$ cat config.mk
export PLATFORM = asap7
export DESIGN_NAME = collatz_range_ctrl_flat
export DESIGN_NICKNAME = d
export VERILOG_FILES = /design/src/rtl/collatz_range_ctrl_if.sv /design/src/rtl/collatz_range_ctrl.sv /design/src/flat_wrapper.sv
export SDC_FILE = /design/constraint.sdc
export NUM_CORES = 1
export LEC_CHECK = 0
export BUFFER_PORTS_ARGS = -buffer_cell BUFx2_ASAP7_75t_R
export CAP_MARGIN = 20
export CORE_ASPECT_RATIO = 0.75
export CORE_MARGIN = 1.5
export CORE_UTILIZATION = 60
export CORNER = BC
export DETAILED_ROUTE_END_ITERATION = 8
export HOLD_SLACK_MARGIN = 2.0
export PLACE_DENSITY_LB_ADDON = 0.08
export SETUP_SLACK_MARGIN = 15.0
export SLEW_MARGIN = 5
export SYNTH_ARGS = -nofsm -noshare
export SYNTH_HDL_FRONTEND = slang
export SYNTH_SLANG_ARGS = --single-unit
$ cat constraint.sdc
# times in ps, capacitances in fF
create_clock -name clk -period 430 [get_ports clk]
set_input_delay 43 -clock clk [delete_from_list [all_inputs] [get_ports clk]]
set_output_delay 43 -clock clk [all_outputs]
set_load 0.5 [all_outputs]
$ cat src/rtl/collatz_range_ctrl_if.sv
// Board I/O and range-engine signals seen by the Collatz range sequencing controller.
interface collatz_range_ctrl_if;
    logic [9:0]  sw;
    logic [3:0]  key_n;
    logic        done;
    logic [15:0] count;
    logic        go;
    logic [31:0] start;
    logic [11:0] left_display;
    logic [11:0] right_display;
    logic        busy;

    // Controller side
    modport master (
        input  sw, key_n, done, count,
        output go, start, left_display, right_display, busy
    );

    // Board / range-engine side
    modport slave (
        output sw, key_n, done, count,
        input  go, start, left_display, right_display, busy
    );
endinterface

$ cat src/rtl/collatz_range_ctrl.sv
// Collatz range controller: launches a sweep from the switches, waits for the
// engine, then browses the result RAM with home/inc/dec keys and auto-repeat.
module collatz_range_ctrl #(
    parameter int RAM_WORDS     = 256,
    parameter int RAM_ADDR_BITS = 8,
    parameter int REPEAT_CYCLES = 4194304,
    parameter int READ_LAT      = 1
) (
    input  logic                  clk,
    input  logic                  reset,
    collatz_range_ctrl_if.master  bus
);
    localparam int RPT_W = $clog2(REPEAT_CYCLES + 1);
    localparam logic [RAM_ADDR_BITS-1:0] OFF_MAX = RAM_ADDR_BITS'(RAM_WORDS - 1);
    localparam logic [RPT_W-1:0]         RPT_END = RPT_W'(REPEAT_CYCLES);
    localparam logic [1:0]               LAT_END = 2'(READ_LAT);

    typedef enum logic [2:0] {IDLE, LAUNCH, RUN, FETCH, BROWSE} state_t;
    typedef enum logic [1:0] {KEY_NONE, KEY_HOME, KEY_INC, KEY_DEC} bkey_t;

    state_t                   state_q, state_d;
    bkey_t                    last_key_q, last_key_d;
    bkey_t                    cur_key;
    logic                     go_q, go_d;
    logic                     busy_q, busy_d;
    logic [31:0]              start_q, start_d;
    logic [11:0]              left_q, left_d;
    logic [11:0]              right_q, right_d;
    logic [11:0]              base_q, base_d;
    logic [RAM_ADDR_BITS-1:0] offset_q, offset_d;
    logic [RAM_ADDR_BITS-1:0] off_nx;
    logic [RPT_W-1:0]         rpt_q, rpt_d;
    logic [1:0]               lat_q, lat_d;

    assign bus.go            = go_q;
    assign bus.busy          = busy_q;
    assign bus.start         = start_q;
    assign bus.left_display  = left_q;
    assign bus.right_display = right_q;

    // Register all controller state with synchronous reset
    always_ff @(posedge clk) begin
        if (reset) begin
            state_q    <= IDLE;
            last_key_q <= KEY_NONE;
            go_q       <= 1'b0;
            busy_q     <= 1'b0;
            start_q    <= '0;
            left_q     <= '0;
            right_q    <= '0;
            base_q     <= '0;
            offset_q   <= '0;
            rpt_q      <= '0;
            lat_q      <= '0;
        end else begin
            state_q    <= state_d;
            last_key_q <= last_key_d;
            go_q       <= go_d;
            busy_q     <= busy_d;
            start_q    <= start_d;
            left_q     <= left_d;
            right_q    <= right_d;
            base_q     <= base_d;
            offset_q   <= offset_d;
            rpt_q      <= rpt_d;
            lat_q      <= lat_d;
        end
    end

    // Next-state, key handling, auto-repeat timing and display updates
    always_comb begin
        state_d    = state_q;
        last_key_d = last_key_q;
        go_d       = 1'b0;
        start_d    = start_q;
        left_d     = left_q;
        right_d    = right_q;
        base_d     = base_q;
        offset_d   = offset_q;
        rpt_d      = rpt_q;
        lat_d      = '0;
        off_nx     = offset_q;

        if (!bus.key_n[2])      cur_key = KEY_HOME;
        else if (!bus.key_n[0]) cur_key = KEY_INC;
        else if (!bus.key_n[1]) cur_key = KEY_DEC;
        else                    cur_key = KEY_NONE;

        // Repeat timer runs in every state (FETCH included); a release or a
        // different key forgets the held key so the next press steps at once.
        if (cur_key != last_key_q) begin
            last_key_d = KEY_NONE;
            rpt_d      = '0;
        end else if (last_key_q != KEY_NONE && rpt_q < RPT_END) begin
            rpt_d = rpt_q + 1'b1;
        end

        case (state_q)
            LAUNCH: begin
                go_d    = 1'b1;
                state_d = RUN;
            end
            RUN: begin
                if (bus.done) begin
                    start_d  = '0;
                    offset_d = '0;
                    state_d  = FETCH;
                end
            end
            FETCH: begin
                if (lat_q == LAT_END) begin
                    right_d = bus.count[11:0];
                    left_d  = base_q + 12'(offset_q);
                    state_d = BROWSE;
                end else begin
                    lat_d = lat_q + 1'b1;
                end
            end
            BROWSE: begin
                if (cur_key != KEY_NONE && (cur_key != last_key_q || rpt_q >= RPT_END)) begin
                    case (cur_key)
                        KEY_HOME: off_nx = '0;
                        KEY_INC:  off_nx = (offset_q == OFF_MAX) ? offset_q : offset_q + 1'b1;
                        KEY_DEC:  off_nx = (offset_q == '0) ? offset_q : offset_q - 1'b1;
                        default:  off_nx = offset_q;
                    endcase
                    offset_d   = off_nx;
                    start_d    = 32'(off_nx);
                    last_key_d = cur_key;
                    rpt_d      = RPT_W'(1);
                    state_d    = FETCH;
                end
            end
            default: ;
        endcase

        // Launch overrides everything else, in every state
        if (!bus.key_n[3]) begin
            base_d     = {2'b00, bus.sw};
            start_d    = {22'd0, bus.sw};
            offset_d   = '0;
            left_d     = '0;
            right_d    = '0;
            go_d       = 1'b0;
            last_key_d = KEY_NONE;
            rpt_d      = '0;
            state_d    = LAUNCH;
        end

        busy_d = (state_d == LAUNCH) || (state_d == RUN);
    end
endmodule

$ cat src/flat_wrapper.sv
// flat-port wrapper written by rule: the top's interface ports become plain ports
module collatz_range_ctrl_flat 
#(
    parameter int RAM_WORDS     = 256,
    parameter int RAM_ADDR_BITS = 8,
    parameter int REPEAT_CYCLES = 4194304,
    parameter int READ_LAT      = 1
)
  (clk, reset, bus_sw, bus_key_n, bus_done, bus_count, bus_go, bus_start, bus_left_display, bus_right_display, bus_busy);
  collatz_range_ctrl_if bus_i ();
  input  logic clk;
  input  logic reset;
  input wire logic [$bits(bus_i.sw)-1:0] bus_sw;
  input wire logic [$bits(bus_i.key_n)-1:0] bus_key_n;
  input wire logic [$bits(bus_i.done)-1:0] bus_done;
  input wire logic [$bits(bus_i.count)-1:0] bus_count;
  output wire logic [$bits(bus_i.go)-1:0] bus_go;
  output wire logic [$bits(bus_i.start)-1:0] bus_start;
  output wire logic [$bits(bus_i.left_display)-1:0] bus_left_display;
  output wire logic [$bits(bus_i.right_display)-1:0] bus_right_display;
  output wire logic [$bits(bus_i.busy)-1:0] bus_busy;
  assign bus_i.sw = bus_sw;
  assign bus_i.key_n = bus_key_n;
  assign bus_i.done = bus_done;
  assign bus_i.count = bus_count;
  assign bus_go = bus_i.go;
  assign bus_start = bus_i.start;
  assign bus_left_display = bus_i.left_display;
  assign bus_right_display = bus_i.right_display;
  assign bus_busy = bus_i.busy;
  collatz_range_ctrl #(.RAM_WORDS(RAM_WORDS), .RAM_ADDR_BITS(RAM_ADDR_BITS), .REPEAT_CYCLES(REPEAT_CYCLES), .READ_LAT(READ_LAT)) u_core (.clk(clk), .reset(reset), .bus(bus_i));
endmodule
==> out/metrics.cfg, run 1 <==
[run_status]
run_status=finished clean

[worst_setup_path]
worst-r2r-setup-slack_ps=127
timing.reg2reg.worst_path_depth=11
path_max_fanout=11
timing.critical_path.from_type=flip-flop
crit_path_start=u_core.offset_q[1]
critical_path.reg2reg.endpoint=u_core.bus.left_display[9]
reg2reg_from=u_core.offset_q[1]
cp.required_ps=477
setup.worst_path.end_class=flip-flop
timing.setup.critical_path_class=flip-flop to flip-flop
critical_path_arrival_ps=350
crit_path_end=u_core.bus.left_display[9]

[power_and_ir_drop]
share_clk_of_total_power=0.429
power.share.sequential=0.491
p_switching_mw=0.143
sw_frac_of_total=0.234
p_leak_nw=46.4
report.power.total_mw=0.612
p_int_mw=0.469
powerDensity_nw_per_um2=8650
power.ir.vdd_worst_uv=3380
combinationalPowerShare=0.080

[clock_tree]
cts-htree-levels=3
clock_root_buffer_master=BUFx4_ASAP7_75t_R
clk_latency_ps=48
cts.repair.resized=0
cts-buffers-inserted=9
cts_post_setup_buffers_inserted=0
clock-sinks=83
tritoncts=done
holdBufCountCts=0
clk_path_buf_depth=2
cts.clk_slew.worst_paths_ps=21

[route]
antenna_left=0
first_iter_violations=117
wire_per_inst_um=1.92
final_routed_wirelength_mm=1.19
route.detailed.vias_per_inst=7.26
vias=4493
drt_drc_violations_left=0
drtPass1Iterations=4

[global_route]
global_route_wire_length_before_repair_mm=1.93
grt.total_usage=0.0801
grt_start_max_net_pins=32
grt_overflow_total=0
grt_pass1_vias=3976

[synth]
postSynth.asyncResetShare=0
flop_and_latch_count_out_of_synthesis=83
syn_area_um2=64.4
yosys_warnings=1
post_synth_inst_count=506
sequential_share_of_the_synthesized_area=0.376
postSynthAreaPerCell_um2=0.127
count_of_different_cell_masters_after_synthesis=39
ys.flop_type=DFFHQNx1_ASAP7_75t_R

[finish]
area_overhead_vs_synth_pct=9.78
fraction_of_layout_instances_using_a_drive_strength_above_1=0.391
insertedDiodeCount=0
fillerInstances=560
fin_nets=586
layout_commonest_cell=DFFHQNx1_ASAP7_75t_R
most-common-layout-cells=83 x DFFHQNx1_ASAP7_75t_R, 64 x INVx1_ASAP7_75t_R, 63 x BUFx2_ASAP7_75t_R

[die]
rows=32
initial_utilization=0.625
die_area_um2=179
design.core.area_um2=103
overall_die_height_um=12.0
fp.dieW_um=15.0
ioPinCount=91

[placed_design]
detailed_place_hpwl_um=900
gp_routability_congestion=0.564
portBuffers=63
setup_ws_pre_cts_ps=128

[sta]
tightest_slew_ps=132
post-route-worst-setup-slack_ps=127
timing.slew.headroom=0.587
report.final.setup_viol=0
timing.fmax_mhz=3310
finClkSkew_ps=3.41
period_minus_slack_ps=303
timing.final.hold_violations=0
timing.final.crit_share=0.704
rsz0062_at_grt=false
report.final.slew_viol_count=0
setup_total_negative_slack_ps=0

[job]
max_cap_violations=0

[worst_hold_path]
timing.hold.worst.class=primary input to flip-flop

## area by class of cell
class / instances / area [um^2] / share of cell area
well taps: 64 / 1.87 / 0.0264
inverters: 64 / 2.80 / 0.0396
repair buffers: 63 / 4.59 / 0.0649
clock buffers: 13 / 2.26 / 0.0320
multi-input cells: 306 / 33.4 / 0.473
tie cells: 23 / 1.01 / 0.0142
flip-flops and latches: 83 / 24.2 / 0.342
clock inverters: 3 / 0.554 / 0.00783
## flip-flops by register name, summed over array words and instances, names as in the netlist
| register | cells |
|---|---|
| u_core.bus.start | 10 |
| u_core.bus.go | 1 |
| u_core.rpt_q | 23 |
| u_core.offset_q | 8 |
| u_core.lat_q | 2 |
| u_core.bus.right_display | 12 |
| u_core.bus.busy | 1 |
| u_core.state_q | 3 |
| u_core.bus.left_display | 11 |
| u_core.base_q | 10 |
| u_core.last_key_q | 2 |
## per-layer routing
metal / routed length [um] / GRT usage
M7: 0 / 0
M2: 545 / 0.214
M3: 483 / 0.132
M6: 0 / 0
M5: 34 / 0.0193
M4: 126 / 0.0292
## cell families (layout without fill, tap and decap cells)
kind of cell	count (synthesis)	in the layout	share of synthesized area
simple gates	165	165	0.236
fa+ha+maj	8	8	0.0197
other cells	1	23	0.000679
buf+inv	116	143	0.105
xor+xnor	28	28	0.0697
compound gates	105	105	0.194
flops	83	83	0.376
## power groups by stage
stage	sequential, mW	clock (mW)	combinational, mW
2_1_floorplan	0.311	0	0.0421
3_3_place_gp	0.312	0	0.0481
3_5_place_dp	0.312	0	0.0483
4_1_cts	0.300	0.266	0.0485
5_1_grt	0.301	0.274	0.0514
6_report	0.300	0.263	0.0489
## synthesized netlist by cell type, types with 12 or more instances
library cell / instances / area (um^2)
NAND2x1_ASAP7_75t_R: 26 / 2.27
AND4x1_ASAP7_75t_R: 12 / 1.22
OA21x2_ASAP7_75t_R: 13 / 1.33
XOR2x2_ASAP7_75t_R: 17 / 2.73
OR3x1_ASAP7_75t_R: 23 / 2.01
OR2x2_ASAP7_75t_R: 26 / 2.27
OA211x2_ASAP7_75t_R: 35 / 4.08
OAI21x1_ASAP7_75t_R: 14 / 1.63
INVx1_ASAP7_75t_R: 64 / 2.80
BUFx2_ASAP7_75t_R: 50 / 3.65
AND3x1_ASAP7_75t_R: 26 / 2.27
AO21x1_ASAP7_75t_R: 16 / 1.40
DFFHQNx1_ASAP7_75t_R: 83 / 24.2
AND2x2_ASAP7_75t_R: 19 / 1.66
## how the worst min path moves through the flow
stage | start | endpoint | slack, ps | cells after the start
2_1_floorplan | u_core.bus.start[8] | u_core.bus.start[8] | 43 | 2
3_3_place_gp | u_core.bus.start[8] | u_core.bus.start[8] | 43 | 2
3_5_place_dp | u_core.bus.start[8] | u_core.bus.start[8] | 44 | 2
4_1_cts | bus_sw[9] | u_core.bus.start[9] | 8 | 2
5_1_grt | bus_sw[9] | u_core.bus.start[9] | 8 | 2
6_report | bus_sw[9] | u_core.bus.start[9] | 10 | 2
## critical path: stages (launching register included)
cell and delay [ps]:
DFFHQNx1_ASAP7_75t_R 68, OA22x2_ASAP7_75t_R 30, AO32x1_ASAP7_75t_R 26, MAJx2_ASAP7_75t_R 22, MAJx2_ASAP7_75t_R 22, MAJx2_ASAP7_75t_R 21, OAI21x1_ASAP7_75t_R 11, FAx1_ASAP7_75t_R 24
OR3x1_ASAP7_75t_R 29, AND3x1_ASAP7_75t_R 14, AO21x1_ASAP7_75t_R 15, AND2x2_ASAP7_75t_R 14
## stage by stage
stage | utilization | cells | hold WS (ps) | cell area, um^2
2_1_floorplan | - | 528 | 42.7 | 65.4
3_3_place_gp | 0.659 | 603 | 43.1 | 67.9
3_5_place_dp | 0.659 | 603 | 43.8 | 67.9
4_1_cts | 0.686 | 619 | 8.38 | 70.7
5_1_grt | 0.686 | 619 | 7.67 | 70.7
6_report | 0.686 | 619 | 9.83 | 70.7
Power figures use the tool's default switching activity.
==> run 2, diff against run 1 <==
--- a/config.mk
+++ b/config.mk
@@ -9,7 +9,7 @@
 export CAP_MARGIN = 20
 export CORE_ASPECT_RATIO = 0.75
 export CORE_MARGIN = 1.5
-export CORE_UTILIZATION = 60
+export CORE_UTILIZATION = 57
 export CORNER = BC
 export DETAILED_ROUTE_END_ITERATION = 8
 export HOLD_SLACK_MARGIN = 2.0
==> constraint.sdc (replaced) <==
# times in ps, capacitances in fF
create_clock -name clk -period 305 [get_ports clk]
set_input_delay 30.5 -clock clk [delete_from_list [all_inputs] [get_ports clk]]
set_output_delay 30.5 -clock clk [all_outputs]
set_load 0.5 [all_outputs]
==> out/metrics.cfg, run 2 (synthesis gave the netlist of run 1 again) <==
[die]
overall_die_height_um=12.2
rows=33
die_area_um2=186
design.core.area_um2=109
initial_utilization=0.590
fp.dieW_um=15.3
ioPinCount=91

[worst_setup_path]
timing.setup.critical_path_class=flip-flop to flip-flop
timing.critical_path.from_type=flip-flop
critical_path_arrival_ps=323
setup.worst_path.end_class=flip-flop
critPathSlowestCell=DFFHQNx1_ASAP7_75t_R
path_max_fanout=4
critical-path-max-stage-delay_ps=52
worst_path_most_repeated_cell=MAJx2_ASAP7_75t_R
cp.required_ps=352
cell_breakdown_of_the_critical_path=OR3x1, AO32x1, MAJx2, MAJx2, MAJx2, OAI21x1, FAx1, OR3x1, AND3x1, AO21x1, AND2x2

[clock_tree]
cts-buffers-inserted=9
holdBufCountCts=9
cts-htree-levels=3
cts.clk_slew.worst_paths_ps=20
clk_path_buf_depth=2
clock-sinks=83
cts_post_setup_buffers_inserted=0
tritoncts=done
clock_root_buffer_master=BUFx4_ASAP7_75t_R
clk_latency_ps=49
cts.repair.resized=0

[finish]
most-common-layout-cells=83 x DFFHQNx1_ASAP7_75t_R, 74 x BUFx2_ASAP7_75t_R, 64 x INVx1_ASAP7_75t_R
fraction_of_layout_instances_using_a_drive_strength_above_1=0.411
area_overhead_vs_synth_pct=11.4
insertedDiodeCount=0
regMostFlops=u_core.rpt_q
layout_commonest_cell=DFFHQNx1_ASAP7_75t_R
largest_register_ff_count=23
fin_nets=605
final_cell_area_um2=71.8

[route]
drtPass1Iterations=3
route.detailed.vias_per_inst=7.12
drt_drc_violations_left=0
wl_m2_um=559
vias=4559
m4_wirelength_um=135
first_iter_violations=127
wire_per_inst_um=1.94
antenna_left=0
final_routed_wirelength_mm=1.24
wl_m3_um=500

[sta]
finClkSkew_ps=3.44
timing.fmax_mhz=3630
setup_total_negative_slack_ps=0
report.final.slew_viol_count=0
tightest_slew_ps=78.9
report.final.setup_viol=0
timing.final.crit_share=0.904
fin_worst_hold_slack_ps=5.08
period_minus_slack_ps=276
rsz0062_at_grt=false
timing.slew.headroom=0.753
timing.final.hold_violations=0

[global_route]
grt_start_max_net_pins=32
globalRoutem2Util=0.209
top_usage_layer=M2
global_route_wire_length_before_repair_mm=1.96
grt_pass1_vias=4072
grt.total_usage=0.0804
grt_overflow_total=0
grt.m4_usage=0.0292
grt_use_m3=0.136

[power_and_ir_drop]
share_clk_of_total_power=0.383
p_leak_nw=47.4
power.ir.vdd_worst_uv=3780
power.share.sequential=0.526
p_int_mw=0.608
sw_frac_of_total=0.245
combinationalPowerShare=0.090
p_switching_mw=0.197
report.power.total_mw=0.805
powerDensity_nw_per_um2=11200

[placed_design]
gp_routability_congestion=0.580
portBuffers=63
placed_area_um2=68.8
detailed_place_hpwl_um=942

[job]
max_cap_violations=0

[run_status]
run_status=finished clean

[worst_hold_path]
timing.hold.worst.class=primary input to flip-flop

==> run 2: worst paths after layout <==
| kind | startpoint | to | slack [ps] | depth (start not counted) |
|---|---|---|---|---|
| setup / recovery | u_core.base_q[1] | u_core.bus.left_display[9] | 29 | 11 |
| hold / removal | reset | u_core.bus.start[2] | 5 | 3 |
| setup reg to reg | u_core.base_q[1] | u_core.bus.left_display[9] | 29 | 11 |
| hold reg to reg | u_core.bus.start[9] | u_core.bus.start[9] | 44 | 2 |
==> run 2: metrics by stage <==
| step | instances | worst slack (ps) | utilization |
|---|---|---|---|
| floorplan | 528 | 19.3 | - |
| global placement | 614 | 30.4 | 0.630 |
| detailed placement | 614 | 28.6 | 0.630 |
| CTS | 639 | 30.6 | 0.656 |
| global route | 640 | 22.0 | 0.657 |
| finish | 640 | 29.2 | 0.657 |
==> run 2: area by class of cell <==
cell class | count | area (um^2)
clock buffers | 13 | 1.78
clock inverters | 3 | 0.496
fillers | 608 | 37.5
inverters | 64 | 2.80
multi-input cells | 306 | 33.4
flip-flops and latches | 83 | 24.2
well taps | 66 | 1.92
tie cells | 23 | 1.01
repair buffers | 82 | 6.11
==> run 2: worst max-delay path, delay by kind of cell (launching register included) <==
family | cells | cell delay, ps
and+or+nand+nor | 4 | 81
AOI/OAI and AO/OA | 3 | 51
DFF | 1 | 52
adders and majority gates | 4 | 88
==> run 2: power by group through the flow <==
stage	Combinational, mW	Clock [mW]	Sequential, mW
2_1_floorplan	0.0593	0	0.438
3_3_place_gp	0.0689	0	0.440
3_5_place_dp	0.0693	0	0.440
4_1_cts	0.0720	0.312	0.424
5_1_grt	0.0767	0.323	0.424
6_report	0.0727	0.308	0.424
==> run 2: layer usage <==
| metal | up-vias | share of wire |
|---|---|---|
| M6 | 0 | 0 |
| M1 | 1813 | - |
| M3 | 291 | 0.40 |
| M5 | 0 | 0.037 |
| M2 | 2405 | 0.45 |
| M4 | 50 | 0.11 |
| M7 | - | 0 |
==> run 3, diff against run 2 <==
--- a/config.mk
+++ b/config.mk
@@ -9,8 +9,9 @@
 export CAP_MARGIN = 20
 export CORE_ASPECT_RATIO = 0.75
 export CORE_MARGIN = 1.5
-export CORE_UTILIZATION = 57
+export CORE_UTILIZATION = 58
 export CORNER = BC
+export CTS_BUF_LIST = BUFx8_ASAP7_75t_R
 export DETAILED_ROUTE_END_ITERATION = 8
 export HOLD_SLACK_MARGIN = 2.0
 export PLACE_DENSITY_LB_ADDON = 0.08
==> out/metrics.cfg, run 3 (synthesis gave the netlist of run 1 again) <==
[run_status]
run_status=finished clean

[route]
antenna_left=0
first_iter_violations=197
wire_per_inst_um=1.94
final_routed_wirelength_mm=1.22
drtPass1Iterations=3
route.detailed.vias_per_inst=7.14
vias=4498
drt_drc_violations_left=0

[finish]
insertedDiodeCount=0
area_overhead_vs_synth_pct=10.9
most-common-layout-cells=83 x DFFHQNx1_ASAP7_75t_R, 64 x INVx1_ASAP7_75t_R, 63 x BUFx2_ASAP7_75t_R
layout_commonest_cell=DFFHQNx1_ASAP7_75t_R
fraction_of_layout_instances_using_a_drive_strength_above_1=0.401
regMostFlops=u_core.rpt_q
final_cell_area_um2=71.5
largest_register_ff_count=23
fin_nets=595
finish.utilization=0.660

[die]
rows=33
overall_die_height_um=12.1
fp.dieW_um=15.2
die_area_um2=184
initial_utilization=0.595
design.core.area_um2=108
ioPinCount=91

[worst_setup_path]
worst_path_most_repeated_cell=MAJx2_ASAP7_75t_R
critical-path-max-stage-delay_ps=50
timing.critical_path.from_type=flip-flop
path_max_fanout=4
timing.setup.critical_path_class=flip-flop to flip-flop
cp.required_ps=343
timing.reg2reg.worst_path_depth=11
critPathSlowestCell=DFFHQNx1_ASAP7_75t_R
setup.worst_path.end_class=flip-flop
worst-r2r-setup-slack_ps=27
timing.critical_path.max_delay_family=adder cells
cell_breakdown_of_the_critical_path=OA22x2, AO32x1, MAJx2, MAJx2, MAJx2, OAI21x1, FAx1, OR3x1, AND3x1, AO21x1, AND2x2
critical_path_arrival_ps=316
critical_path.reg2reg.endpoint=u_core.bus.left_display[9]
reg2reg_from=u_core.offset_q[1]
critical_path_buf_inv_count=0
crit_path_start=u_core.offset_q[1]

[sta]
period_minus_slack_ps=278
timing.fmax_mhz=3600
rsz0062_at_grt=false
timing.final.crit_share=0.911
report.final.setup_viol=0
tightest_slew_ps=75.4
finClkSkew_ps=2.96
report.final.slew_viol_count=0
timing.final.hold_violations=0
timing.slew.headroom=0.764
setup_total_negative_slack_ps=0
post-route-worst-setup-slack_ps=27.0

[power_and_ir_drop]
share_clk_of_total_power=0.396
p_switching_mw=0.217
report.power.total_mw=0.822
combinationalPowerShare=0.085
power.share.sequential=0.519
sw_frac_of_total=0.264
p_leak_nw=47.1
power.ir.vdd_worst_uv=4910
powerDensity_nw_per_um2=11500
p_int_mw=0.605

[clock_tree]
tritoncts=done
clk_latency_ps=42
cts.repair.resized=0
clock-sinks=83
cts-htree-levels=3
clock_root_buffer_master=BUFx8_ASAP7_75t_R
cts.clk_slew.worst_paths_ps=16
cts_post_setup_buffers_inserted=0
holdBufCountCts=0
clk_path_buf_depth=2
cts-buffers-inserted=9

[global_route]
grt_overflow_total=0
grt_pass1_vias=4040
grt.total_usage=0.0813
global_route_wire_length_before_repair_mm=1.99
grt_start_max_net_pins=32

[worst_hold_path]
timing.hold.worst.class=primary input to flip-flop
worstHoldEndpoint=u_core.bus.start[1]
hold_path.startpoint=bus_sw[1]
hold_path_depth=2

[placed_design]
setup_ws_pre_cts_ps=28.0
portBuffers=63
detailed_place_hpwl_um=915
gp_routability_congestion=0.542
placed_area_um2=68.8

[job]
max_cap_violations=0

## run 3: changes by cell type in the layout (fill, tap and decap cells not counted), sizes merged
cell	before	now
BUF	95	81
INV	66	69
CKINVDC	1	2
## run 3: final cells by class
type                    count  area [um^2]
clock buffers               9         1.57
clock inverters             7         1.12
fillers                   574         36.8
inverters                  64         2.80
multi-input cells         306         33.4
flip-flops and latches     83         24.2
well taps                  66         1.92
tie cells                  23         1.01
repair buffers             72         5.38
## run 3: how the worst max path moves through the flow
stage / end / slack (ps) / cells after the start
finish: u_core.bus.left_display[9] / 27 / 11
global route: u_core.bus.left_display[9] / 19 / 11
CTS: u_core.bus.left_display[9] / 29 / 11
detailed placement: u_core.bus.left_display[9] / 28 / 11
global placement: u_core.bus.left_display[9] / 30 / 11
floorplan: u_core.bus.left_display[8] / 19 / 11
## run 3: per-layer routing
layer | vias to the layer above | GRT usage | routed length [um]
M7 | - | 0 | 0
M2 | 2365 | 0.215 | 527
M3 | 303 | 0.137 | 505
M5 | 0 | 0.0184 | 34
M4 | 36 | 0.0300 | 154
M6 | 0 | 0 | 0
M1 | 1794 | - | -
## run 3: stage by stage
stage          std cells  hold WS (ps)
2_1_floorplan        528          36.4
3_3_place_gp         614          43.4
3_5_place_dp         614          43.8
4_1_cts              630          3.91
5_1_grt              630          2.97
6_report             630          4.16
## run 3: worst register-to-register path, stage by stage, from the launching register on
cell                  delay, ps
DFFHQNx1_ASAP7_75t_R         50
OA22x2_ASAP7_75t_R           25
AO32x1_ASAP7_75t_R           27
MAJx2_ASAP7_75t_R            22
MAJx2_ASAP7_75t_R            22
MAJx2_ASAP7_75t_R            21
OAI21x1_ASAP7_75t_R          11
FAx1_ASAP7_75t_R             24
OR3x1_ASAP7_75t_R            29
AND3x1_ASAP7_75t_R           14
AO21x1_ASAP7_75t_R           15
AND2x2_ASAP7_75t_R           14
## run 3: power by group through the flow
stage	registers, mW	clock network [mW]	logic (mW)
2_1_floorplan	0.438	0	0.0593
3_3_place_gp	0.440	0	0.0690
3_5_place_dp	0.440	0	0.0693
4_1_cts	0.427	0.328	0.0695
5_1_grt	0.427	0.340	0.0738
6_report	0.426	0.326	0.0698
